**src/rtl/usb_pid_pkg.sv**
```systemverilog
// usb_pid_pkg: token, data and handshake PID codes (PID[3:2]) and sequencer states
package usb_pid_pkg;
  localparam logic [1:0] TOK_OUT = 2'b00;
  localparam logic [1:0] TOK_IN = 2'b10;
  localparam logic [1:0] TOK_SETUP = 2'b11;
  localparam logic [1:0] PID_DATA0 = 2'b00;
  localparam logic [1:0] PID_DATA1 = 2'b10;
  localparam logic [1:0] HSK_ACK = 2'b00;
  localparam logic [1:0] HSK_NYET = 2'b01;
  localparam logic [1:0] HSK_NAK = 2'b10;
  localparam logic [1:0] HSK_STALL = 2'b11;
  typedef enum logic [2:0] {ST_IDLE, ST_RX_DATA, ST_HSK, ST_TX_DATA, ST_WAIT_ACK} state_t;
endpackage

```
**src/rtl/transaction_ctrl_if.sv**
```systemverilog
// transaction_ctrl_if: decoder strobes, endpoint status/strobes and encoder requests around the sequencer
interface transaction_ctrl_if #(parameter int NUM_EP = 4);
  logic trn_start_i;
  logic [1:0] trn_type_i;
  logic [3:0] trn_endpoint_i;
  logic rx_trn_end_i;
  logic [1:0] rx_trn_type_i;
  logic crc_err_i;
  logic trn_hsk_recv_i;
  logic [1:0] trn_hsk_type_i;
  logic [NUM_EP-1:0] ep_rx_ready_i;
  logic [NUM_EP-1:0] ep_tx_ready_i;
  logic [NUM_EP-1:0] ep_halt_i;
  logic [NUM_EP-1:0] ep_toggle_clr_i;
  logic [3:0] ep_sel_o;
  logic ep_setup_o;
  logic ep_rx_commit_o;
  logic ep_rx_discard_o;
  logic ep_tx_commit_o;
  logic ep_tx_retry_o;
  logic hsk_tvalid_o;
  logic hsk_tready_i;
  logic [1:0] hsk_type_o;
  logic tx_start_o;
  logic [1:0] tx_type_o;
  logic tx_done_i;
  modport master (
    input trn_start_i, trn_type_i, trn_endpoint_i, rx_trn_end_i, rx_trn_type_i, crc_err_i,
          trn_hsk_recv_i, trn_hsk_type_i, ep_rx_ready_i, ep_tx_ready_i, ep_halt_i, ep_toggle_clr_i,
          hsk_tready_i, tx_done_i,
    output ep_sel_o, ep_setup_o, ep_rx_commit_o, ep_rx_discard_o, ep_tx_commit_o, ep_tx_retry_o,
           hsk_tvalid_o, hsk_type_o, tx_start_o, tx_type_o
  );
  modport slave (
    output trn_start_i, trn_type_i, trn_endpoint_i, rx_trn_end_i, rx_trn_type_i, crc_err_i,
           trn_hsk_recv_i, trn_hsk_type_i, ep_rx_ready_i, ep_tx_ready_i, ep_halt_i, ep_toggle_clr_i,
           hsk_tready_i, tx_done_i,
    input ep_sel_o, ep_setup_o, ep_rx_commit_o, ep_rx_discard_o, ep_tx_commit_o, ep_tx_retry_o,
          hsk_tvalid_o, hsk_type_o, tx_start_o, tx_type_o
  );
endinterface

```
**src/rtl/ep_toggle_bank.sv**
```systemverilog
// ep_toggle_bank: per-endpoint rx/tx DATA0/DATA1 toggles; clear beats set beats flip
module ep_toggle_bank #(parameter int NUM_EP = 4) (
  input logic clock,
  input logic reset,
  input logic [NUM_EP-1:0] rx_flip,
  input logic [NUM_EP-1:0] tx_flip,
  input logic [NUM_EP-1:0] set,
  input logic [NUM_EP-1:0] clr,
  output logic [NUM_EP-1:0] rx_tog,
  output logic [NUM_EP-1:0] tx_tog
);
  always_ff @(posedge clock) begin
    if (reset) begin
      rx_tog <= '0;
      tx_tog <= '0;
    end else begin
      rx_tog <= ((rx_tog ^ rx_flip) | set) & ~clr;
      tx_tog <= ((tx_tog ^ tx_flip) | set) & ~clr;
    end
  end
endmodule

```
**src/rtl/transaction_ctrl.sv**
```systemverilog
// transaction_ctrl: device-side USB transaction sequencer (responses, data toggles, turnaround timeout)
module transaction_ctrl
  import usb_pid_pkg::*;
#(
  parameter int NUM_EP = 4,
  parameter int TIMEOUT = 100
) (
  input logic clock,
  input logic reset,
  transaction_ctrl_if.master bus
);
  localparam int TW = $clog2(TIMEOUT + 1);
  state_t state;
  logic [TW-1:0] timer;
  logic [NUM_EP-1:0] tok_oh, sel_oh, rx_tog, tx_tog;
  logic tok_ok, tok_halt, tok_rdy, tok_tog, halt, rdy, rx_end, hsk_go, setup_ok, rx_adv, tx_ack, tmo;
  logic [1:0] rx_hsk;
  // one-hot selects are zero for endpoints >= NUM_EP, which doubles as the range check
  always_comb begin
    tok_oh = NUM_EP'(1) << bus.trn_endpoint_i;
    sel_oh = NUM_EP'(1) << bus.ep_sel_o;
    tok_ok = |tok_oh && bus.trn_type_i != 2'b01;
    tok_halt = |(tok_oh & bus.ep_halt_i);
    tok_rdy = |(tok_oh & bus.ep_tx_ready_i);
    tok_tog = |(tok_oh & tx_tog);
    halt = |(sel_oh & bus.ep_halt_i);
    rdy = |(sel_oh & bus.ep_rx_ready_i);
    rx_end = state == ST_RX_DATA && bus.rx_trn_end_i && !bus.trn_start_i;
    hsk_go = !bus.crc_err_i && (!bus.ep_setup_o || bus.rx_trn_type_i == PID_DATA0);
    setup_ok = rx_end && hsk_go && bus.ep_setup_o;
    rx_adv = rx_end && hsk_go && !bus.ep_setup_o && !halt && rdy
             && bus.rx_trn_type_i == {|(sel_oh & rx_tog), 1'b0};
    tx_ack = state == ST_WAIT_ACK && bus.trn_hsk_recv_i && bus.trn_hsk_type_i == HSK_ACK && !bus.trn_start_i;
    tmo = timer == TW'(TIMEOUT - 1);
    rx_hsk = bus.ep_setup_o ? HSK_ACK : halt ? HSK_STALL : !rdy ? HSK_NAK : HSK_ACK;
  end
  ep_toggle_bank #(.NUM_EP(NUM_EP)) u_tog (
    .clock(clock),
    .reset(reset),
    .rx_flip(sel_oh & {NUM_EP{rx_adv}}),
    .tx_flip(sel_oh & {NUM_EP{tx_ack}}),
    .set(sel_oh & {NUM_EP{setup_ok}}),
    .clr(bus.ep_toggle_clr_i),
    .rx_tog(rx_tog),
    .tx_tog(tx_tog)
  );
  always_ff @(posedge clock) begin
    if (reset) begin
      state <= ST_IDLE;
      timer <= '0;
      bus.ep_sel_o <= '0;
      bus.ep_setup_o <= 1'b0;
      bus.ep_rx_commit_o <= 1'b0;
      bus.ep_rx_discard_o <= 1'b0;
      bus.ep_tx_commit_o <= 1'b0;
      bus.ep_tx_retry_o <= 1'b0;
      bus.hsk_tvalid_o <= 1'b0;
      bus.hsk_type_o <= HSK_ACK;
      bus.tx_start_o <= 1'b0;
      bus.tx_type_o <= PID_DATA0;
    end else begin
      bus.ep_rx_commit_o <= 1'b0;
      bus.ep_rx_discard_o <= 1'b0;
      bus.ep_tx_commit_o <= 1'b0;
      bus.ep_tx_retry_o <= 1'b0;
      bus.tx_start_o <= 1'b0;
      timer <= timer == TW'(TIMEOUT) ? timer : timer + 1'b1;
      // a token always wins: whatever was in flight is abandoned and the token is decoded as if idle
      if (bus.trn_start_i) begin
        bus.ep_tx_retry_o <= state == ST_WAIT_ACK;
        bus.hsk_tvalid_o <= 1'b0;
        state <= ST_IDLE;
        if (tok_ok) begin
          bus.ep_sel_o <= bus.trn_endpoint_i;
          bus.ep_setup_o <= bus.trn_type_i == TOK_SETUP;
          timer <= '0;
          if (bus.trn_type_i != TOK_IN) begin
            state <= ST_RX_DATA;
          end else if (tok_halt || !tok_rdy) begin
            state <= ST_HSK;
            bus.hsk_tvalid_o <= 1'b1;
            bus.hsk_type_o <= tok_halt ? HSK_STALL : HSK_NAK;
          end else begin
            state <= ST_TX_DATA;
            bus.tx_start_o <= 1'b1;
            bus.tx_type_o <= {tok_tog, 1'b0};
          end
        end
      end else begin
        case (state)
          ST_RX_DATA:
            if (bus.rx_trn_end_i) begin
              state <= hsk_go ? ST_HSK : ST_IDLE;
              bus.hsk_tvalid_o <= hsk_go;
              bus.hsk_type_o <= rx_hsk;
              bus.ep_rx_commit_o <= setup_ok || rx_adv;
              bus.ep_rx_discard_o <= !(setup_ok || rx_adv);
            end else if (tmo) begin
              state <= ST_IDLE;
            end
          ST_HSK:
            if (bus.hsk_tready_i) begin
              state <= ST_IDLE;
              bus.hsk_tvalid_o <= 1'b0;
            end
          ST_TX_DATA:
            if (bus.tx_done_i) begin
              state <= ST_WAIT_ACK;
              timer <= '0;
            end
          ST_WAIT_ACK:
            if (bus.trn_hsk_recv_i || tmo) begin
              state <= ST_IDLE;
              bus.ep_tx_commit_o <= tx_ack;
              bus.ep_tx_retry_o <= !tx_ack;
            end
          default: state <= ST_IDLE;
        endcase
      end
    end
  end
endmodule

```
**src/flat_wrapper.sv**
```systemverilog
// flat-port wrapper written by rule: the top's interface ports become plain ports
module transaction_ctrl_flat import usb_pid_pkg::*;
#(
  parameter int NUM_EP = 4,
  parameter int TIMEOUT = 100
)
  (clock, reset, bus_trn_start_i, bus_trn_type_i, bus_trn_endpoint_i, bus_rx_trn_end_i, bus_rx_trn_type_i, bus_crc_err_i, bus_trn_hsk_recv_i, bus_trn_hsk_type_i, bus_ep_rx_ready_i, bus_ep_tx_ready_i, bus_ep_halt_i, bus_ep_toggle_clr_i, bus_hsk_tready_i, bus_tx_done_i, bus_ep_sel_o, bus_ep_setup_o, bus_ep_rx_commit_o, bus_ep_rx_discard_o, bus_ep_tx_commit_o, bus_ep_tx_retry_o, bus_hsk_tvalid_o, bus_hsk_type_o, bus_tx_start_o, bus_tx_type_o);
  transaction_ctrl_if #(.NUM_EP(NUM_EP)) bus_i ();
  input logic clock;
  input logic reset;
  input wire logic [$bits(bus_i.trn_start_i)-1:0] bus_trn_start_i;
  input wire logic [$bits(bus_i.trn_type_i)-1:0] bus_trn_type_i;
  input wire logic [$bits(bus_i.trn_endpoint_i)-1:0] bus_trn_endpoint_i;
  input wire logic [$bits(bus_i.rx_trn_end_i)-1:0] bus_rx_trn_end_i;
  input wire logic [$bits(bus_i.rx_trn_type_i)-1:0] bus_rx_trn_type_i;
  input wire logic [$bits(bus_i.crc_err_i)-1:0] bus_crc_err_i;
  input wire logic [$bits(bus_i.trn_hsk_recv_i)-1:0] bus_trn_hsk_recv_i;
  input wire logic [$bits(bus_i.trn_hsk_type_i)-1:0] bus_trn_hsk_type_i;
  input wire logic [$bits(bus_i.ep_rx_ready_i)-1:0] bus_ep_rx_ready_i;
  input wire logic [$bits(bus_i.ep_tx_ready_i)-1:0] bus_ep_tx_ready_i;
  input wire logic [$bits(bus_i.ep_halt_i)-1:0] bus_ep_halt_i;
  input wire logic [$bits(bus_i.ep_toggle_clr_i)-1:0] bus_ep_toggle_clr_i;
  input wire logic [$bits(bus_i.hsk_tready_i)-1:0] bus_hsk_tready_i;
  input wire logic [$bits(bus_i.tx_done_i)-1:0] bus_tx_done_i;
  output wire logic [$bits(bus_i.ep_sel_o)-1:0] bus_ep_sel_o;
  output wire logic [$bits(bus_i.ep_setup_o)-1:0] bus_ep_setup_o;
  output wire logic [$bits(bus_i.ep_rx_commit_o)-1:0] bus_ep_rx_commit_o;
  output wire logic [$bits(bus_i.ep_rx_discard_o)-1:0] bus_ep_rx_discard_o;
  output wire logic [$bits(bus_i.ep_tx_commit_o)-1:0] bus_ep_tx_commit_o;
  output wire logic [$bits(bus_i.ep_tx_retry_o)-1:0] bus_ep_tx_retry_o;
  output wire logic [$bits(bus_i.hsk_tvalid_o)-1:0] bus_hsk_tvalid_o;
  output wire logic [$bits(bus_i.hsk_type_o)-1:0] bus_hsk_type_o;
  output wire logic [$bits(bus_i.tx_start_o)-1:0] bus_tx_start_o;
  output wire logic [$bits(bus_i.tx_type_o)-1:0] bus_tx_type_o;
  assign bus_i.trn_start_i = bus_trn_start_i;
  assign bus_i.trn_type_i = bus_trn_type_i;
  assign bus_i.trn_endpoint_i = bus_trn_endpoint_i;
  assign bus_i.rx_trn_end_i = bus_rx_trn_end_i;
  assign bus_i.rx_trn_type_i = bus_rx_trn_type_i;
  assign bus_i.crc_err_i = bus_crc_err_i;
  assign bus_i.trn_hsk_recv_i = bus_trn_hsk_recv_i;
  assign bus_i.trn_hsk_type_i = bus_trn_hsk_type_i;
  assign bus_i.ep_rx_ready_i = bus_ep_rx_ready_i;
  assign bus_i.ep_tx_ready_i = bus_ep_tx_ready_i;
  assign bus_i.ep_halt_i = bus_ep_halt_i;
  assign bus_i.ep_toggle_clr_i = bus_ep_toggle_clr_i;
  assign bus_i.hsk_tready_i = bus_hsk_tready_i;
  assign bus_i.tx_done_i = bus_tx_done_i;
  assign bus_ep_sel_o = bus_i.ep_sel_o;
  assign bus_ep_setup_o = bus_i.ep_setup_o;
  assign bus_ep_rx_commit_o = bus_i.ep_rx_commit_o;
  assign bus_ep_rx_discard_o = bus_i.ep_rx_discard_o;
  assign bus_ep_tx_commit_o = bus_i.ep_tx_commit_o;
  assign bus_ep_tx_retry_o = bus_i.ep_tx_retry_o;
  assign bus_hsk_tvalid_o = bus_i.hsk_tvalid_o;
  assign bus_hsk_type_o = bus_i.hsk_type_o;
  assign bus_tx_start_o = bus_i.tx_start_o;
  assign bus_tx_type_o = bus_i.tx_type_o;
  transaction_ctrl #(.NUM_EP(NUM_EP), .TIMEOUT(TIMEOUT)) u_core (.clock(clock), .reset(reset), .bus(bus_i));
endmodule
```
**config.mk**
```make
export PLATFORM = ihp-sg13g2
export DESIGN_NAME = transaction_ctrl_flat
export DESIGN_NICKNAME = d
export VERILOG_FILES = /design/src/rtl/usb_pid_pkg.sv /design/src/rtl/transaction_ctrl_if.sv /design/src/rtl/ep_toggle_bank.sv /design/src/rtl/transaction_ctrl.sv /design/src/flat_wrapper.sv
export SDC_FILE = /design/constraint.sdc
export NUM_CORES = 1
export LEC_CHECK = 0
export ABC_AREA = 1
export BUFFER_PORTS_ARGS = -buffer_cell sg13g2_buf_4
export CAP_MARGIN = 20
export CORE_ASPECT_RATIO = 0.6
export CORE_MARGIN = 18
export CORE_UTILIZATION = 55
export DETAILED_ROUTE_END_ITERATION = 8
export HOLD_SLACK_MARGIN = 0.08
export PLACE_DENSITY_LB_ADDON = 0.1
export SYNTH_ARGS = -nofsm -noshare
export SYNTH_HDL_FRONTEND = slang
export SYNTH_SLANG_ARGS = --single-unit
```
**constraint.sdc**
```tcl
create_clock -name clock -period 1.44 [get_ports clock]
set_input_delay 0.144 -clock clock [delete_from_list [all_inputs] [get_ports clock]]
set_output_delay 0.144 -clock clock [all_outputs]
set_load 0.02 [all_outputs]
```
==> impl_metrics.toml, run 1 <==
[logic_synthesis]
avgSynthCellArea_um2 = 12.9
synth_area_um2 = 3620
ys_seq_area_share_pct = 43.3
synthCells = 280
ys_warn_count = 1
synth-seq-cells = 32
synth_cell_types = 29

[clock_tree]
h-tree-depth = 3
clk_pin_slew_ns = 0.04
clkSinkCount = 32
cts_buffer_depth = 2
cts_root_buffer = "buf_4"
clk_latency_ns = 0.23
numCtsBuffers = 9
cts_resized = 0
cts_tree = "built"

[route]
routed_wl_um = 7990
final_antenna_net_count = 0
dr.pass1.iters = 4
drcViolationCount = 0
via_per_inst = 5.56
drt_iter0_drc = 94
wl_per_cell_um = 21.5
vias = 2063

[layout]
n_antenna_cell = 0
layout-drive-gt1-share_pct = 19.4
fin_nets = 407
fillers = 316
final_common_cell = "buf_4"
final_cell_count_no_fill = 371
syn2layout_area_growth_pct = 29.9
final_cell_mix = "buf_4 (56), nand2_1 (49), inv_1 (39)"

[setup_path]
start_kind = "register"
crit_buf_inv = 1
crit_type = "register to register"
crit_chain = "inv_4, nor2_2, nand3_1, nor3_2, nand3_1, nor2_2, nand3_1, nand2_1, a21oi_2"
critical-path-top-delay-family = "simple AND/OR/NAND/NOR gates"
cpMostUsedCell = "nand3_1"
cp_max_fo = 5
required_ns = 1.55
max_stage_delay_ns = 0.24
r2r-start = "u_core.state[0]"
slowest_stage = "dfrbpq_1"
r2r_cells = 9
path_depth = 9
cp.arrival_ns = 1.44
crit_start = "u_core.state[0]"
critPathCaptureType = "register"

[die]
ioPinCount = 49
rows = 16
die_x_um = 141
die_h_um = 98.9
dieArea_um2 = 13900
core_um2 = 6300
nWellTaps = 0
start_util_pct = 57.5

[worst_hold_path]
hold_depth = 3
hold_class = "input port to register"
hp-start = "bus_trn_type_i[0]"

[sta]
setup_tns_ns = 0
finalCritPeriodShare_pct = 91.9
fmaxAchievable_ghz = 0.756
relSlewSlack_pct = 87.9
period_minus_slack_ns = 1.32
maxSlewViolCount = 0
hold_slack_ns = 0.103
rsz0062_at_grt = "false"
finalSetupViolations = 0
tightest_slew_ns = 0.303
skew_ns = 0.00476
hold_violations = 0
drv_fanout = 0

[run_status]
status = "completed"

[grt]
grt_pass1_vias = 2192
gr-total-overflow = 0
grt_pass1_wl_um = 12900
antenna_found_initial = 0
grt_util_metal4_pct = 0.140
grtUsageTotal_pct = 8.57
grt_max_degree = 9
top_usage_layer = "Metal2"
use_metal3_pct = 15.4
metal2_usage_pct = 19.2

[placed_design]
placed_cells = 360
portBuffers = 47
place_hpwl_um = 6720
place_congestion = 0.527

[power_and_ir_drop]
power.density_nw_per_um2 = 390
peakVddDrop_mv = 2.77
p_leak_nw = 122
finalPower_mw = 1.84

[job]
maxCapViolations = 0
[kinds of logic after synthesis]
| group | share of synthesized area [%] |
|---|---|
| AND/OR/NAND/NOR | 38.4 |
| buffers and inverters | 7.01 |
| AO/OA/AOI/OAI | 8.96 |
| flip-flops | 43.3 |
| XOR/XNOR | 2.00 |
| other | 0.401 |
[timing repair]
| item | in CTS | in global routing |
|---|---|---|
| hold buffers | 1 | 1 |
| setup endpoints to repair | 0 | 0 |
| hold endpoints to repair | 1 | 1 |
| setup buffers | 0 | 0 |
[sequential cells by signal, summed over array words and instances, names as in the netlist]
name and flops:
u_core.bus.hsk_type_o 2, u_core.timer 7, u_core.bus.ep_sel_o 4, u_core.u_tog.tx_tog 4
u_core.state 3, u_core.bus.ep_tx_retry_o 1, u_core.bus.tx_start_o 1, u_core.bus.ep_rx_discard_o 1
u_core.bus.ep_tx_commit_o 1, u_core.bus.ep_rx_commit_o 1, u_core.bus.tx_type_o 1, u_core.u_tog.rx_tog 4
u_core.bus.ep_setup_o 1, u_core.bus.hsk_tvalid_o 1
[power breakdown]
part           total, mW  switching, mW  internal, mW
clock              0.442          0.214         0.228
sequential          1.22        0.00777          1.22
combinational      0.169         0.0879        0.0810
[layer usage]
metal   routed length, um  up-vias
Metal5                  0        -
Metal4                391        0
Metal3               4130       72
Metal2               3480      911
Metal1                  -     1080
[area by class of cell]
| cell class | count | area (um2) | share of cell area, % |
|---|---|---|---|
| Inverter | 41 | 230 | 4.90 |
| Sequential cell | 32 | 1570 | 33.3 |
| Clock buffer | 9 | 131 | 2.78 |
| Tie cell | 33 | 240 | 5.09 |
| Timing Repair Buffer | 54 | 751 | 16.0 |
| Multi-Input combinational cell | 202 | 1790 | 38.0 |
[worst reg2reg max path, stage by stage, from the launching register on]
cell      delay, ns
dfrbpq_1       0.24
inv_4          0.04
nor2_2         0.08
nand3_1        0.20
nor3_2         0.13
nand3_1        0.15
nor2_2         0.15
nand3_1        0.09
nand2_1        0.07
a21oi_2        0.06
[synthesized netlist by cell type]
master,n,area share (%)
nor2_1,34,6.8
nand4_1,2,0.60
a21oi_2,4,1.6
nor3_1,17,4.3
o21ai_1,10,2.5
nand3_1,25,6.3
buf_2,1,0.25
inv_1,39,5.9
nor2b_1,7,1.8
a21o_1,1,0.35
nand2_1,49,9.8
nand2_2,1,0.30
nor4_2,1,0.60
xor2_1,2,0.80
nor4_1,4,1.2
inv_4,1,0.30
nor2_2,7,2.1
and2_1,1,0.25
tiehi,1,0.20
nor3_2,1,0.45
a21oi_1,18,4.5
nand2b_1,13,3.3
buf_1,2,0.40
tielo,1,0.20
inv_2,1,0.20
dfrbpq_1,32,43
nand3b_1,1,0.35
xnor2_1,3,1.2
and3_1,1,0.35
[final timing paths]
check,to,slack (ns)
worst max-delay path,u_core.u_tog.rx_tog[2],0.12
worst min-delay path,u_core.bus.ep_setup_o,0.10
worst max register to register,u_core.u_tog.rx_tog[2],0.12
worst min register to register,u_core.timer[0],0.30
[per-stage QoR]
stage	utilization [%]	area (um2)	setup slack, ns
after global routing	74.7	4710	0.0199
after global placement	72.1	4540	0.195
after detailed placement	72.1	4540	0.139
final	74.7	4710	0.117
after floorplan	-	3850	0.317
after CTS	74.5	4690	0.127
No activity file was read; power rests on OpenSTA's default activity.
==> inputs of run 2 (changes only) <==
==> constraint.sdc (replaced) <==
create_clock -name clock -period 1.44 [get_ports clock]
set_input_delay 0.216 -clock clock [delete_from_list [all_inputs] [get_ports clock]]
set_output_delay 0.216 -clock clock [all_outputs]
set_load 0.02 [all_outputs]
==> run 2 against run 1 <==
Critical path depth increased by 1. Via count decreased by 2.0%. Clock power barely moved. Largest power group unchanged. Global-route usage decreased by 0.16 points.
==> impl_metrics.toml, run 2 (synthesis gave the netlist of run 1 again) <==
[sta]
relSlewSlack_pct = 88.1
drv_fanout = 0
finalSetupViolations = 0
fmaxAchievable_ghz = 0.743
maxSlewViolCount = 0
period_minus_slack_ns = 1.35
tightest_slew_ns = 0.298
setup_tns_ns = 0
finalCritPeriodShare_pct = 93.5
hold_slack_ns = 0.151
hold_violations = 0
skew_ns = 0.00534

[setup_path]
crit_buf_inv = 0
r2r_cells = 10
critical-path-top-delay-family = "simple AND/OR/NAND/NOR gates"
slowest_stage = "dfrbpq_1"
r2r_setup_slack_ns = 0.09
crit_type = "register to register"
critPathCaptureType = "register"
cpMostUsedCell = "nand2_1"
start_kind = "register"
crit_chain = "nor2_2, nand2_1, nor2b_1, nor2_1, nand2_1, nand3_1, nor2_2, nand3_1, nand2_1, a21oi_2"
r2r-start = "u_core.bus.ep_sel_o[0]"
cp.arrival_ns = 1.46
r2r-end = "u_core.u_tog.rx_tog[2]"
cp_max_fo = 6
max_stage_delay_ns = 0.22
required_ns = 1.55

[worst_hold_path]
hp-start = "reset"
hold_class = "input port to register"
hold_depth = 2
worst_hold_path.endpoint = "u_core.bus.hsk_type_o[1]"

[placed_design]
place_congestion = 0.527
portBuffers = 47
place_hpwl_um = 6560

[route]
via_per_inst = 5.44
vias = 2022
routed_wl_um = 7960
final_antenna_net_count = 0
wl_per_cell_um = 21.4
drt_iter0_drc = 97
dr.pass1.iters = 4
drcViolationCount = 0

[power_and_ir_drop]
finalPower_mw = 1.83
peakVddDrop_mv = 3.58
power.density_nw_per_um2 = 390
p_leak_nw = 124

[layout]
syn2layout_area_growth_pct = 29.6
fin_nets = 408
layout-drive-gt1-share_pct = 19.6
multi_input_area_um2 = 1790
fillers = 314
final_common_cell = "buf_4"
largest_reg_flops = 7
n_antenna_cell = 0
regMostFlops = "u_core.timer"
seq_area_um2 = 1570
final_cell_mix = "buf_4 (56), nand2_1 (49), inv_1 (39)"
final_util_pct = 74.6

[die]
die_x_um = 141
die_h_um = 98.9
dieArea_um2 = 13900
start_util_pct = 57.5
ioPinCount = 49
core_um2 = 6300
nWellTaps = 0
rows = 16

[clock_tree]
cts_buffer_depth = 2
clk_latency_ns = 0.23
clkSinkCount = 32
cts_root_buffer = "buf_4"
clk_pin_slew_ns = 0.04
numCtsBuffers = 9
holdBufCountCts = 0
h-tree-depth = 3
cts_tree = "built"

[grt]
grt_pass1_vias = 2063
gr-total-overflow = 0
antenna_found_initial = 0
grt_pass1_wl_um = 12400
grtUsageTotal_pct = 8.41
grt_max_degree = 9

[job]
maxCapViolations = 0

[run_status]
status = "completed"
[run 2: changes by cell type in the layout (fill, tap and decap cells not counted), sizes merged]
cell	previous run	this run
buf	61	64
dlygate4sd3	2	0
[run 2: how the worst max path moves through the flow]
| stage | start | to | slack, ns | cells after the start |
|---|---|---|---|---|
| 4_1_cts | u_core.state[0] | u_core.u_tog.rx_tog[2] | 0.10 | 9 |
| 3_3_place_gp | bus_trn_endpoint_i[0] | u_core.bus.hsk_type_o[0] | 0.16 | 10 |
| 6_report | u_core.bus.ep_sel_o[0] | u_core.u_tog.rx_tog[2] | 0.09 | 10 |
| 2_1_floorplan | u_core.bus.ep_sel_o[0] | u_core.u_tog.rx_tog[0] | 0.32 | 11 |
| 3_5_place_dp | bus_trn_endpoint_i[0] | u_core.bus.hsk_type_o[0] | 0.09 | 10 |
| 5_1_grt | u_core.bus.ep_sel_o[3] | u_core.u_tog.rx_tog[2] | -0.0009 | 10 |
[run 2: routing by layer]
metal   vias up  share of wire, %  GRT usage (%)  wire, um
Metal2      881                44           18.2      3490
Metal4        2               4.7              0       375
Metal3       68                51           15.7      4060
Metal5        -              0.40              0        32
Metal1     1071                 -              -         -
[run 2: metrics by stage]
| step | setup slack, ns | std cells | area, um2 |
|---|---|---|---|
| 4_1_cts | 0.105 | 369 | 4670 |
| 3_5_place_dp | 0.0922 | 360 | 4540 |
| 5_1_grt | -0.000947 | 372 | 4700 |
| 3_3_place_gp | 0.157 | 360 | 4540 |
| 6_report | 0.0940 | 372 | 4700 |
| 2_1_floorplan | 0.317 | 311 | 3850 |
[run 2: power by group]
group          total (mW)  internal, mW  switching [mW]
Combinational       0.167        0.0787          0.0885
Sequential           1.22          1.22         0.00765
Clock               0.440         0.228           0.212
[run 2: layout make-up]
| class | count | share of cell area, % |
|---|---|---|
| clock buffers | 9 | 2.78 |
| inverters | 41 | 4.91 |
| multi-input cells | 202 | 38.0 |
| flip-flops and latches | 32 | 33.4 |
| tie cells | 33 | 5.10 |
| repair buffers | 55 | 15.8 |
[run 2: what timing repair did]
| action | CTS | global route |
|---|---|---|
| resized for setup | 0 | 1 |
| endpoints found under the setup margin | 0 | 3 |
| setup buffers | 0 | 3 |
